$ cat config.mk
export PLATFORM = ihp-sg13g2
export DESIGN_NAME = timer_prescaler
export DESIGN_NICKNAME = d
export VERILOG_FILES = /design/src/rtl/timer_pkg.sv /design/src/rtl/timer_preload_reg.sv /design/src/rtl/timer_prescaler.sv
export SDC_FILE = /design/constraint.sdc
export NUM_CORES = 1
export LEC_CHECK = 0
export BUFFER_PORTS_ARGS = -buffer_cell sg13g2_buf_2
export CAP_MARGIN = 30
export CORE_MARGIN = 25
export CORE_UTILIZATION = 56
export DETAILED_ROUTE_END_ITERATION = 10
export PLACE_DENSITY = 0.81
export REMOVE_ABC_BUFFERS = 1
export SYNTH_ARGS = -nofsm -noshare
export SYNTH_HDL_FRONTEND = slang
export SYNTH_SLANG_ARGS = --single-unit
$ cat constraint.sdc
create_clock -name clk_i -period 1.6 [get_ports clk_i]
set_input_delay 0.24 -clock clk_i [delete_from_list [all_inputs] [get_ports clk_i]]
set_output_delay 0.24 -clock clk_i [all_outputs]
set_load 0.01 [all_outputs]
$ cat src/rtl/timer_pkg.sv
// Shared types and defaults for the general-purpose timer blocks.
package timer_pkg;

  localparam int PSC_W_DEF = 16;

  typedef enum logic {PSC_MODE_CLK, PSC_MODE_EVT} psc_mode_e;

endpackage

$ cat src/rtl/timer_preload_reg.sv
// Double-buffered register: software writes the preload copy, the active copy
// follows only on a transfer. Shared by the prescaler and the ARR/CCR shadows.
module timer_preload_reg
  import timer_pkg::*;
#(
  parameter int WIDTH = PSC_W_DEF
) (
  input  logic             clk_i,
  input  logic             aresetn_i,
  input  logic             wr_i,
  input  logic [WIDTH-1:0] data_i,
  input  logic             xfer_i,
  output logic [WIDTH-1:0] act_o,
  output logic             pend_o
);

  logic [WIDTH-1:0] pre_r;
  logic [WIDTH-1:0] act_r;
  logic             pend_r;

  // Preload/active/pending update; a write coincident with a transfer lands
  // in preload after the old preload has moved to active, so it stays pending.
  always_ff @(posedge clk_i) begin
    if (!aresetn_i) begin
      pre_r  <= {WIDTH{1'b0}};
      act_r  <= {WIDTH{1'b0}};
      pend_r <= 1'b0;
    end else begin
      if (xfer_i) begin
        act_r <= pre_r;
      end else begin
        act_r <= act_r;
      end
      if (wr_i) begin
        pre_r  <= data_i;
        pend_r <= 1'b1;
      end else if (xfer_i) begin
        pre_r  <= pre_r;
        pend_r <= 1'b0;
      end else begin
        pre_r  <= pre_r;
        pend_r <= pend_r;
      end
    end
  end

  assign act_o  = act_r;
  assign pend_o = pend_r;

endmodule

$ cat src/rtl/timer_prescaler.sv
// Timer prescaler: emits a one-cycle tick every (psc_act+1) clock cycles or
// event strobes, with a double-buffered ratio so changes never cut a period.
module timer_prescaler
  import timer_pkg::*;
#(
  parameter int PSC_W = PSC_W_DEF
) (
  input  logic             clk_i,
  input  logic             aresetn_i,
  input  logic             cce_i,
  input  logic             mode_i,
  input  logic             evt_i,
  input  logic [PSC_W-1:0] psc_i,
  input  logic             psc_wr_i,
  input  logic             ug_i,
  output logic             tick_o,
  output logic [PSC_W-1:0] cnt_o,
  output logic [PSC_W-1:0] psc_act_o,
  output logic             upd_pend_o
);

  psc_mode_e        mode_s;
  logic             inc_s;
  logic             at_top_s;
  logic             wrap_s;
  logic             xfer_s;
  logic [PSC_W-1:0] psc_act_s;
  logic [PSC_W-1:0] cnt_r;
  logic             tick_r;

  assign mode_s = psc_mode_e'(mode_i);

  // Select the counted unit: every enabled clock, or every enabled event strobe.
  always_comb begin
    inc_s = 1'b0;
    case (mode_s)
      PSC_MODE_CLK: inc_s = cce_i;
      PSC_MODE_EVT: inc_s = cce_i & evt_i;
      default:      inc_s = 1'b0;
    endcase
  end

  // Equality is enough: cnt never exceeds psc_act since the ratio only
  // changes when the counter is cleared.
  assign at_top_s = (cnt_r == psc_act_s);
  assign wrap_s   = inc_s & at_top_s & ~ug_i;
  assign xfer_s   = ug_i | wrap_s;

  timer_preload_reg #(
    .WIDTH (PSC_W)
  ) u_psc_reg (
    .clk_i     (clk_i),
    .aresetn_i (aresetn_i),
    .wr_i      (psc_wr_i),
    .data_i    (psc_i),
    .xfer_i    (xfer_s),
    .act_o     (psc_act_s),
    .pend_o    (upd_pend_o)
  );

  // Counter and tick register; update generation clears without ticking.
  always_ff @(posedge clk_i) begin
    if (!aresetn_i) begin
      cnt_r  <= {PSC_W{1'b0}};
      tick_r <= 1'b0;
    end else if (ug_i) begin
      cnt_r  <= {PSC_W{1'b0}};
      tick_r <= 1'b0;
    end else if (wrap_s) begin
      cnt_r  <= {PSC_W{1'b0}};
      tick_r <= 1'b1;
    end else if (inc_s) begin
      cnt_r  <= cnt_r + {{(PSC_W-1){1'b0}}, 1'b1};
      tick_r <= 1'b0;
    end else begin
      cnt_r  <= cnt_r;
      tick_r <= 1'b0;
    end
  end

  assign tick_o    = tick_r;
  assign cnt_o     = cnt_r;
  assign psc_act_o = psc_act_s;

endmodule

==> Flow_metrics.wiki, run 1 <==
{| class="wikitable"
! Metric !! Value
|-
| Critical path launch point type || flip-flop
|-
| First-pass detailed-route iteration total || 4
|-
| CTS buffer count || 9
|-
| Post-route setup TNS || 0 ps
|-
| Reg clk slew, reported paths || 50 ps
|-
| Classification of the worst-slack hold path || in -> reg
|-
| Overall power || 2520 uW
|-
| Non-Filler Cell Area, Final || 6130 um^2
|-
| Fraction of layout cells with a size suffix above 1 || 17.4%
|-
| Final weighted congestion in routability-driven placement || 0.518
|-
| Core region area || 8530 um^2
|-
| TritonCTS clock tree || built
|-
| Min Tclk post-route || 1430 ps
|-
| Tapcells inserted || 0
|-
| Number of clock sinks seen by CTS || 50
|-
| Proportion of power drawn by combinational gates || 10.0%
|-
| Area delta synth->final || 22.3%
|-
| Die Y-Extent || 145 um
|-
| Post-synthesis average cell area || 17.1 um^2
|-
| Total placed cells including tap cells || 410
|-
| Leak Pwr || 0.182 uW
|-
| Sw frac || 17.7%
|-
| Count of yosys warnings during synthesis || 1
|-
| Slew at the pin closest to its max-slew limit || 282 ps
|-
| Final HPWL from detailed placement || 8.26 mm
|-
| CP max FO || 8
|-
| Count of pins on the block boundary || 57
|-
| CTS Root Cell || sg13g2_buf_4
|-
| Synthesis-stage register bit count || 50
|-
| Number of global-route vias before repair || 2401
|-
| Startpoint of the worst hold path || aresetn_i
|-
| Fraction of the cycle the final worst path needs || 89.1%
|-
| Portion of total power attributed to sequential cells || 70.4%
|-
| Non-filler instance count after layout || 425
|-
| Synthesized netlist cell count || 293
|-
| Sequential cell area fraction in the yosys report || 48.8%
|-
| Unrepaired setup endpoints after global routing || false
|-
| Number of buffers inserted by port buffering || 56
|-
| Number of max-cap violations || 0
|-
| Post-Synthesis Cell Area || 5020 um^2
|-
| Width of the chip || 145 um
|-
| H-tree depth || 3
|-
| Sum of overflow across all layers after global routing || 0
|-
| Worst flop-to-flop path startpoint || cnt_o[8]$_SDFFE_PP0P_
|-
| Required @ worst endpoint || 1700 ps
|-
| Number of DRC violations after detailed-routing iteration 0 || 244
|-
| Start-to-end type of the worst setup path || reg -> reg
|-
| Instance area after placement || 5970 um^2
|-
| Worst-skew pair later-pin latency || 230 ps
|-
| Final Routed Wirelength || 10.2 mm
|-
| Nets || 444
|-
| Initial antenna violation count || 0
|-
| Total number of vias || 2360
|-
| Via density per instance || 5.55
|-
| Overall routing resource usage || 6.77%
|-
| First-pass GRT wire length || 16.3 mm
|-
| CP endpoint kind || flip-flop
|-
| # diodes || 0
|-
| Origin of the worst setup path || cnt_o[8]$_SDFFE_PP0P_
|-
| Data arrival time of the worst path || 1530 ps
|-
| Initial core utilization || 58.8%
|-
| Final hold viol count || 0
|-
| Number of routed nets with antenna violations || 0
|-
| Pins over their fanout limit || 0
|-
| Achievable Freq || 701 MHz
|-
| WHS || 228 ps
|-
| Total die area || 20900 um^2
|-
| Max IR drop VDD || 0.00290 V
|-
| Cell Pwr Density || 411 nW/um^2
|-
| Net switching power of the design || 447 uW
|-
| Number of distinct library cell variants in the gate-level netlist after synthesis || 25
|-
| Cell-internal power || 2070 uW
|-
| Clock tree skew after final layout || 4.69 ps
|-
| Maximum clock path buffer count || 2
|-
| Maximum number of pins on one net before global-route repair || 9
|-
| Core Rows || 24
|-
| Final number of setup-violating endpoints || 0
|-
| Final count of pins violating max slew || 0
|-
| Number of remaining DRC errors || 0
|-
| Hold buffer count at cts || 0
|-
| Max_slew headroom || 88.8%
|-
| WL per Instance || 24.0 um
|-
| Run status || completed
|-
| Clock network fraction of total power || 19.5%
|}
placed cells by master (no fill, tap or decap), types with 11 or more instances in the layout:
master	instances
sg13g2_nand3b_1	16
sg13g2_nand4_1	22
sg13g2_buf_1	27
sg13g2_dfrbpq_1	50
sg13g2_xnor2_1	28
sg13g2_tiehi	50
sg13g2_buf_2	63
sg13g2_or2_1	16
sg13g2_mux2_1	16
sg13g2_nor2_1	18
sg13g2_inv_1	11
sg13g2_nand3_1	36
sg13g2_o21ai_1	17
sg13g2_and2_1	17
cells by family after synthesis:
logic type      after synthesis  share of synthesized area (%)
buf+inv                      27                           3.94
flops                        50                           48.8
other cells                   1                          0.145
xor+xnor                     32                           9.26
compound gates               18                           3.33
simple gates                149                           28.7
mux                          16                           5.79
area by class of cell:
class                   count  area (um^2)
inverters                   5         27.2
clock inverters             6         32.7
repair buffers             90          767
tie cells                  50          363
flip-flops and latches     50         2450
multi-input cells         215         2360
fillers                   391         2400
clock buffers               9          131
what timing repair did:
action,CTS,global route
endpoints found under the setup margin,0,2
setup buffers,0,0
resized for setup,0,1
routing by layer:
layer	up-vias	wire length (um)	track usage [%]
Metal2	1032	5950	19.1
Metal5	-	13	0
Metal4	2	294	0.150
Metal3	57	3930	9.03
Metal1	1269	-	-
power by group through the flow:
stage / clock network [uW] / registers (uW) / logic [uW]
2_1_floorplan: 0 / 1790 / 123
3_3_place_gp: 0 / 1800 / 239
3_5_place_dp: 0 / 1800 / 247
4_1_cts: 509 / 1770 / 249
5_1_grt: 561 / 1780 / 279
6_report: 492 / 1770 / 253
synth_stat cells, drive strengths merged:
master	count	area (um^2)
and3	1	12.7
and2	17	154
o21ai	17	154
a21o	1	12.7
nand3	36	327
inv	5	27.2
or2	16	145
nor2	18	131
nand4	22	240
nor3	8	79.8
buf	22	171
nand2b	1	9.07
mux2	16	290
dfrbpq	50	2450
tiehi	1	7.26
xor2	4	58.1
nor4	3	43.5
xnor2	28	406
nand3b	16	203
nand2	9	65.3
and4	2	29.0
critical path: stages (launching register included):
cell             delay, ps
sg13g2_dfrbpq_1        270
sg13g2_xnor2_1         130
sg13g2_nand4_1         150
sg13g2_nor3_2          110
sg13g2_buf_1           180
sg13g2_buf_1           200
sg13g2_o21ai_1         120
sg13g2_nand3b_1        130
sequential cells by signal, indices dropped and copies added, names as in the netlist:
name	flops
tick_o	1
u_psc_reg.pend_o	1
u_psc_reg.pre_r	16
cnt_o	16
u_psc_reg.act_o	16
per-stage QoR:
| stage | utilization, % | setup WS (ps) |
|---|---|---|
| global placement | 69.9 | 227 |
| CTS | 71.8 | 143 |
| floorplan | - | -209 |
| finish | 71.8 | 174 |
| detailed placement | 69.9 | 165 |
| global route | 71.8 | 25.7 |
path summary, 6_finish.rpt:
check                                    endpoint  slack (ps)  depth (start not counted)
setup / recovery  u_psc_reg.act_o[7]$_SDFFE_PN0P_         170                          7
hold / removal    u_psc_reg.pre_r[7]$_SDFFE_PN0P_         230                          2
setup reg to reg  u_psc_reg.act_o[7]$_SDFFE_PN0P_         170                          7
hold reg to reg     u_psc_reg.pend_o$_SDFFE_PN0P_         320                          2
Note: power is estimated with default switching activity, not from simulation.
==> inputs of run 2 (changes only) <==
--- a/config.mk
+++ b/config.mk
@@ -5,12 +5,13 @@
 export SDC_FILE = /design/constraint.sdc
 export NUM_CORES = 1
 export LEC_CHECK = 0
+export ABC_AREA = 1
 export BUFFER_PORTS_ARGS = -buffer_cell sg13g2_buf_2
 export CAP_MARGIN = 30
 export CORE_MARGIN = 25
-export CORE_UTILIZATION = 56
+export CORE_UTILIZATION = 54
 export DETAILED_ROUTE_END_ITERATION = 10
-export PLACE_DENSITY = 0.81
+export PLACE_DENSITY = 0.8
 export REMOVE_ABC_BUFFERS = 1
 export SYNTH_ARGS = -nofsm -noshare
 export SYNTH_HDL_FRONTEND = slang
==> Flow_metrics.wiki, run 2 <==
{| class="wikitable"
! Metric !! Value
|-
| Worst-skew pair later-pin latency || 230 ps
|-
| Final Routed Wirelength || 8.21 mm
|-
| Overall routing resource usage || 5.91%
|-
| Initial antenna violation count || 0
|-
| Clock network fraction of total power || 20.2%
|-
| Initial core utilization || 57.8%
|-
| GR Layer Usage Metal2 || 15.1%
|-
| First-pass detailed-route iteration total || 4
|-
| Metal3 Resource Use GR || 9.08%
|-
| Worst flop-to-flop path startpoint || cnt_o[0]$_SDFFE_PP0P_
|-
| First-pass GRT wire length || 12.6 mm
|-
| Final count of pins violating max slew || 0
|-
| Core Rows || 22
|-
| Non-Filler Cell Area, Final || 5310 um^2
|-
| Classification of the worst-slack hold path || in -> reg
|-
| Total die area || 19100 um^2
|-
| Synthesis-stage register bit count || 50
|-
| Cell-internal power || 2040 uW
|-
| Routed length on Metal4 || 298 um
|-
| Startpoint of the worst hold path || ug_i
|-
| Most used standard cell by instance count after synthesis || sg13g2_dfrbpq_1
|-
| Number of distinct library cell variants in the gate-level netlist after synthesis || 28
|-
| Proportion of power drawn by combinational gates || 7.1%
|-
| Die Y-Extent || 138 um
|-
| Synthesized netlist cell count || 260
|-
| Wire length the detailed router placed on Metal2 || 4.56 mm
|-
| CP max FO || 7
|-
| Sum of overflow across all layers after global routing || 0
|-
| Core region area || 7260 um^2
|-
| Number of routed nets with antenna violations || 0
|-
| Number of DRC violations after detailed-routing iteration 0 || 101
|-
| Fraction of synthesized cell area taken by the top area cell type || 58.3%
|-
| Max_slew headroom || 92.1%
|-
| Via density per instance || 5.11
|-
| Tapcells inserted || 0
|-
| Area leader, netlist || sg13g2_dfrbpq_1
|-
| Non-filler instance count after layout || 389
|-
| Net switching power of the design || 401 uW
|-
| Post-Synthesis Cell Area || 4200 um^2
|-
| Number of remaining DRC errors || 0
|-
| Count of pins on the block boundary || 57
|-
| Pins over their fanout limit || 0
|-
| Maximum number of pins on one net before global-route repair || 9
|-
| Origin of the worst setup path || cnt_o[0]$_SDFFE_PP0P_
|-
| Final weighted congestion in routability-driven placement || 0.492
|-
| Final number of setup-violating endpoints || 0
|-
| TritonCTS clock tree || built
|-
| Run status || completed
|-
| H-tree depth || 3
|-
| Total placed cells including tap cells || 372
|-
| CTS buffer count || 9
|-
| Fraction of the cycle the final worst path needs || 92.5%
|-
| Commonest non-fill, non-tap cells in the layout || sg13g2_buf_2 (61), sg13g2_inv_1 (54), sg13g2_dfrbpq_1 (50), sg13g2_tiehi (50), sg13g2_o21ai_1 (27)
|-
| Ranking of synthesized cells by instance count || sg13g2_dfrbpq_1 (50), sg13g2_inv_1 (48), sg13g2_o21ai_1 (27)
|-
| Post-synthesis average cell area || 16.2 um^2
|-
| Clock tree skew after final layout || 4.35 ps
|-
| Fillers || 357
|-
| Number of clock sinks seen by CTS || 50
|-
| Width of the chip || 138 um
|-
| Max IR drop VDD || 0.00602 V
|-
| Predominant post-synthesis flop cell || sg13g2_dfrbpq_1
|-
| Data arrival time of the worst path || 1590 ps
|-
| Number of buffers inserted by port buffering || 56
|-
| Sequential cell area fraction in the yosys report || 58.3%
|-
| Achievable Freq || 675 MHz
|-
| Critical path launch point type || flip-flop
|-
| Min Tclk post-route || 1480 ps
|-
| Leading post-synthesis cells by cell area || sg13g2_dfrbpq_1 (58%), sg13g2_inv_1 (6.2%), sg13g2_o21ai_1 (5.8%)
|-
| Commonest non-fill, non-tap cell in the layout || sg13g2_buf_2
|-
| Number of global-route vias before repair || 1922
|-
| Instance area after placement || 5110 um^2
|-
| Portion of total power attributed to sequential cells || 72.7%
|-
| Number of max-cap violations || 0
|-
| GR Util Metal4 || 0.140%
|-
| Reg clk slew, reported paths || 50 ps
|-
| Cell Pwr Density || 459 nW/um^2
|-
| Maximum clock path buffer count || 2
|-
| CTS Root Cell || sg13g2_buf_4
|-
| Fraction of layout cells with a size suffix above 1 || 20.3%
|-
| Slew at the pin closest to its max-slew limit || 198 ps
|-
| Final hold viol count || 0
|-
| Total length of routed Metal3 wires || 3.35 mm
|-
| Start-to-end type of the worst setup path || reg -> reg
|-
| Sw frac || 16.5%
|-
| WL per Instance || 21.1 um
|-
| Leak Pwr || 0.146 uW
|-
| Final HPWL from detailed placement || 6.64 mm
|-
| CP endpoint kind || flip-flop
|-
| Required @ worst endpoint || 1710 ps
|-
| # diodes || 0
|-
| Count of yosys warnings during synthesis || 1
|-
| Nets || 408
|-
| Area delta synth->final || 26.4%
|-
| GRT busiest layer || Metal2
|-
| Total number of vias || 1986
|}
run 2: changes by cell type in the layout (fill, tap and decap cells not counted), sizes merged, moves of 10 or more:
cell	delta
buf	-16
nand4	-17
inv	+44
nand3	-34
and2	-15
mux2	-16
nand3b	-16
o21ai	+10
a21oi	+26
a22oi	+11
or2	-15
xnor2	-25
run 2: worst max-delay path, stage by stage, from the launching register on:
cell and delay [ps]:
sg13g2_dfrbpq_1 240, sg13g2_inv_1 70, sg13g2_a21oi_1 90, sg13g2_nand3_1 100, sg13g2_nor4_2 120, sg13g2_nand4_1 160
sg13g2_o21ai_1 160, sg13g2_buf_2 140, sg13g2_buf_2 130, sg13g2_o21ai_1 80, sg13g2_a21oi_1 80
run 2: layout make-up:
type	instances	area [um^2]	area share (%)
Sequential cell	50	2450	46.1
Inverter	49	269	5.06
Clock inverter	6	32.7	0.615
Tie cell	50	363	6.84
Timing Repair Buffer	74	648	12.2
Clock buffer	9	131	2.46
Multi-Input combinational cell	151	1420	26.7
run 2: metal layers:
metal   vias up  part of all wire [%]
Metal1     1101                     -
Metal4        0                   3.6
Metal3       44                    41
Metal2      841                    56
Metal5        -                     0
run 2: power groups by stage:
stage	logic [uW]	registers, uW	clock network [uW]
3_3_place_gp	161	1790	0
2_1_floorplan	80.8	1800	0
4_1_cts	167	1770	508
6_report	172	1770	494
5_1_grt	195	1770	557
3_5_place_dp	166	1800	0
run 2: metrics by stage:
step / setup slack, ps / total power [uW] / hold slack, ps / utilization, % / TNS (ps)
detailed placement: 41.9 / 1960 / 285 / 70.4 / 0
global placement: 137 / 1950 / 283 / 70.4 / 0
finish: 120 / 2440 / 163 / 73.1 / 0
floorplan: -330 / 1880 / 268 / - / -7140
global route: -22.1 / 2530 / 140 / 73.1 / -51.3
CTS: 34.3 / 2450 / 148 / 72.6 / 0
run 2: path summary, 6_finish.rpt:
kind	to	slack (ps)	cells after the start
worst max-delay path	u_psc_reg.act_o[3]$_SDFFE_PN0P_	120	10
worst min-delay path	tick_o$_SDFF_PP0_	160	2
worst max register to register	u_psc_reg.act_o[3]$_SDFFE_PN0P_	120	10
worst min register to register	u_psc_reg.act_o[10]$_SDFFE_PN0P_	300	2
run 2: kinds of logic after synthesis:
family | share of synthesized area (%)
other cells | 0.173
buf+inv | 8.04
simple gates | 17.3
xor+xnor | 1.04
compound gates | 15.1
flops | 58.3
run 2: repair_timing:
action,4_1_cts,5_1_grt
resized for setup,0,5
setup endpoints to repair,0,27
hold buffers,0,0
endpoints found under the hold margin,0,0
setup buffers,0,2
==> inputs of run 3 (changes only) <==
--- a/config.mk
+++ b/config.mk
@@ -7,11 +7,11 @@
 export LEC_CHECK = 0
 export ABC_AREA = 1
 export BUFFER_PORTS_ARGS = -buffer_cell sg13g2_buf_2
-export CAP_MARGIN = 30
+export CAP_MARGIN = 10
 export CORE_MARGIN = 25
 export CORE_UTILIZATION = 54
 export DETAILED_ROUTE_END_ITERATION = 10
-export PLACE_DENSITY = 0.8
+export PLACE_DENSITY_LB_ADDON = 0.2
 export REMOVE_ABC_BUFFERS = 1
 export SYNTH_ARGS = -nofsm -noshare
 export SYNTH_HDL_FRONTEND = slang
==> Flow_metrics.wiki, run 3 (synthesized netlist as in run 2, its figures left out) <==
{| class="wikitable"
! Metric !! Value
|-
| Endpoint of the lowest-slack register-to-register path || cnt_o[15]$_SDFFE_PP0P_
|-
| Cell Pwr Density || 456 nW/um^2
|-
| Origin of the worst setup path || cnt_o[2]$_SDFFE_PP0P_
|-
| Achievable Freq || 681 MHz
|-
| Number of DRC violations after detailed-routing iteration 0 || 100
|-
| Largest delay share family, worst path || simple AND/OR/NAND/NOR gates
|-
| Fillers || 340
|-
| Reg clk slew, reported paths || 50 ps
|-
| Buf/Inv on CP || 0
|-
| Final hold viol count || 0
|-
| Final HPWL from detailed placement || 6.74 mm
|-
| Number of buffers inserted by port buffering || 56
|-
| Total number of vias || 1989
|-
| Critical path's largest stage delay || 240 ps
|-
| Worst flop-to-flop path startpoint || cnt_o[2]$_SDFFE_PP0P_
|-
| Fraction of layout cells with a size suffix above 1 || 20.2%
|-
| Max IR drop VDD || 0.00461 V
|-
| Commonest non-fill, non-tap cells in the layout || sg13g2_buf_2 (61), sg13g2_inv_1 (54), sg13g2_tiehi (50), sg13g2_dfrbpq_1 (49), sg13g2_o21ai_1 (27)
|-
| Required @ worst endpoint || 1710 ps
|-
| CP endpoint kind || flip-flop
|-
| Hold buffer count at cts || 0
|-
| Final count of pins violating max slew || 0
|-
| Leak Pwr || 0.148 uW
|-
| Final number of setup-violating endpoints || 0
|-
| Initial antenna violation count || 0
|-
| Post-route setup TNS || 0 ps
|-
| Maximum clock path buffer count || 2
|-
| Count of pins on the block boundary || 57
|-
| CTS buffer count || 9
|-
| CP max FO || 6
|-
| Max_slew headroom || 91.0%
|-
| Via density per instance || 5.07
|-
| Start-to-end type of the worst setup path || reg -> reg
|-
| Wire length the detailed router placed on Metal2 || 4.58 mm
|-
| Length in cells of the worst reg-to-reg path || 8
|-
| Run status || completed
|-
| Worst-path cell chain || nor2b_2 -> nand4_1 -> nor3_2 -> nand4_1 -> nor3_2 -> nand3_1 -> nand2b_2 -> nor2b_2
|-
| Maximum number of pins on one net before global-route repair || 9
|-
| Area delta synth->final || 26.7%
|-
| Die Y-Extent || 138 um
|-
| Commonest non-fill, non-tap cell in the layout || sg13g2_buf_2
|-
| First-pass detailed-route iteration total || 4
|-
| Pins over their fanout limit || 0
|-
| Number of max-cap violations || 0
|-
| Fraction of the cycle the final worst path needs || 91.8%
|-
| First-pass GRT wire length || 12.6 mm
|-
| Routed length on Metal4 || 359 um
|-
| Core Rows || 22
|-
| Reg-to-reg setup timing slack || 130 ps
|-
| Overall power || 2430 uW
|-
| Min Tclk post-route || 1470 ps
|-
| Number of routed nets with antenna violations || 0
|-
| Number of clock sinks seen by CTS || 50
|-
| Slowest stage cell, crit path || sg13g2_dfrbpq_1
|-
| Width of the chip || 138 um
|-
| TritonCTS clock tree || built
|-
| Sum of overflow across all layers after global routing || 0
|-
| Final Routed Wirelength || 8.27 mm
|-
| H-tree depth || 3
|-
| Number of remaining DRC errors || 0
|-
| Total length of routed Metal3 wires || 3.33 mm
|-
| Worst-skew pair later-pin latency || 230 ps
|-
| Tapcells inserted || 0
|-
| Nets || 411
|-
| Critical path launch point type || flip-flop
|-
| Crit path depth || 8
|-
| Slew at the pin closest to its max-slew limit || 224 ps
|-
| Final weighted congestion in routability-driven placement || 0.483
|-
| Initial core utilization || 57.8%
|-
| Number of global-route vias before repair || 1897
|-
| Data arrival time of the worst path || 1580 ps
|-
| # diodes || 0
|-
| WL per Instance || 21.1 um
|-
| Capture point of the worst path || cnt_o[15]$_SDFFE_PP0P_
|-
| Overall routing resource usage || 5.99%
|-
| Classification of the worst-slack hold path || in -> reg
|-
| Total die area || 19100 um^2
|-
| CTS Root Cell || sg13g2_buf_4
|-
| Core region area || 7260 um^2
|-
| Clock tree skew after final layout || 2.66 ps
|}
-- run 3: cell types whose count changed in the layout (fill, tap and decap cells not counted) --
| cell | delta |
|---|---|
| sg13g2_buf_1 | +3 |
| sg13g2_nor4_1 | +1 |
| sg13g2_nor4_2 | -1 |
| sg13g2_dfrbpq_1 | -1 |
| sg13g2_dfrbpq_2 | +1 |
-- run 3: layout make-up --
| type | count | area [um^2] | share of cell area [%] |
|---|---|---|---|
| Sequential cell | 50 | 2450 | 46.1 |
| Inverter | 49 | 269 | 5.05 |
| Clock inverter | 6 | 32.7 | 0.614 |
| Timing Repair Buffer | 77 | 670 | 12.6 |
| Multi-Input combinational cell | 151 | 1410 | 26.4 |
| Clock buffer | 9 | 131 | 2.45 |
| Tie cell | 50 | 363 | 6.82 |
-- run 3: per-stage QoR --
step	cell area [um^2]	setup WS [ps]	instances	hold slack [ps]	utilization [%]
6_report	5320	132	392	170	73.3
5_1_grt	5320	-20.3	392	150	73.3
4_1_cts	5280	41.2	387	163	72.6
3_5_place_dp	5110	68.3	372	285	70.4
3_3_place_gp	5110	134	372	282	70.4
2_1_floorplan	4490	-330	300	268	-
-- run 3: how the worst min path moves through the flow --
stage	start	endpoint	depth (start not counted)
2_1_floorplan	u_psc_reg.pre_r[0]$_SDFFE_PN0P_	u_psc_reg.act_o[0]$_SDFFE_PN0P_	2
3_3_place_gp	u_psc_reg.pre_r[2]$_SDFFE_PN0P_	u_psc_reg.act_o[2]$_SDFFE_PN0P_	2
3_5_place_dp	u_psc_reg.pre_r[4]$_SDFFE_PN0P_	u_psc_reg.act_o[4]$_SDFFE_PN0P_	2
4_1_cts	ug_i	tick_o$_SDFF_PP0_	2
5_1_grt	ug_i	tick_o$_SDFF_PP0_	2
6_report	ug_i	tick_o$_SDFF_PP0_	2
-- run 3: power by group --
group          total (uW)  internal (uW)  switching, uW
Clock                 485            218            267
Sequential           1770           1750           22.1
Combinational         171           68.0            103
-- run 3: routing by layer --
metal | share of wire (%) | up-vias | global-route usage, %
Metal1 | - | 1106 | -
Metal2 | 55 | 824 | 16.2
Metal3 | 40 | 59 | 8.47
Metal4 | 4.3 | 0 | 0.164
Metal5 | 0 | - | 0
-- run 3: timing repair --
| item | in CTS | in global routing |
|---|---|---|
| setup buffers | 0 | 5 |
| gates resized for setup | 0 | 5 |
| endpoints found under the setup margin | 0 | 26 |
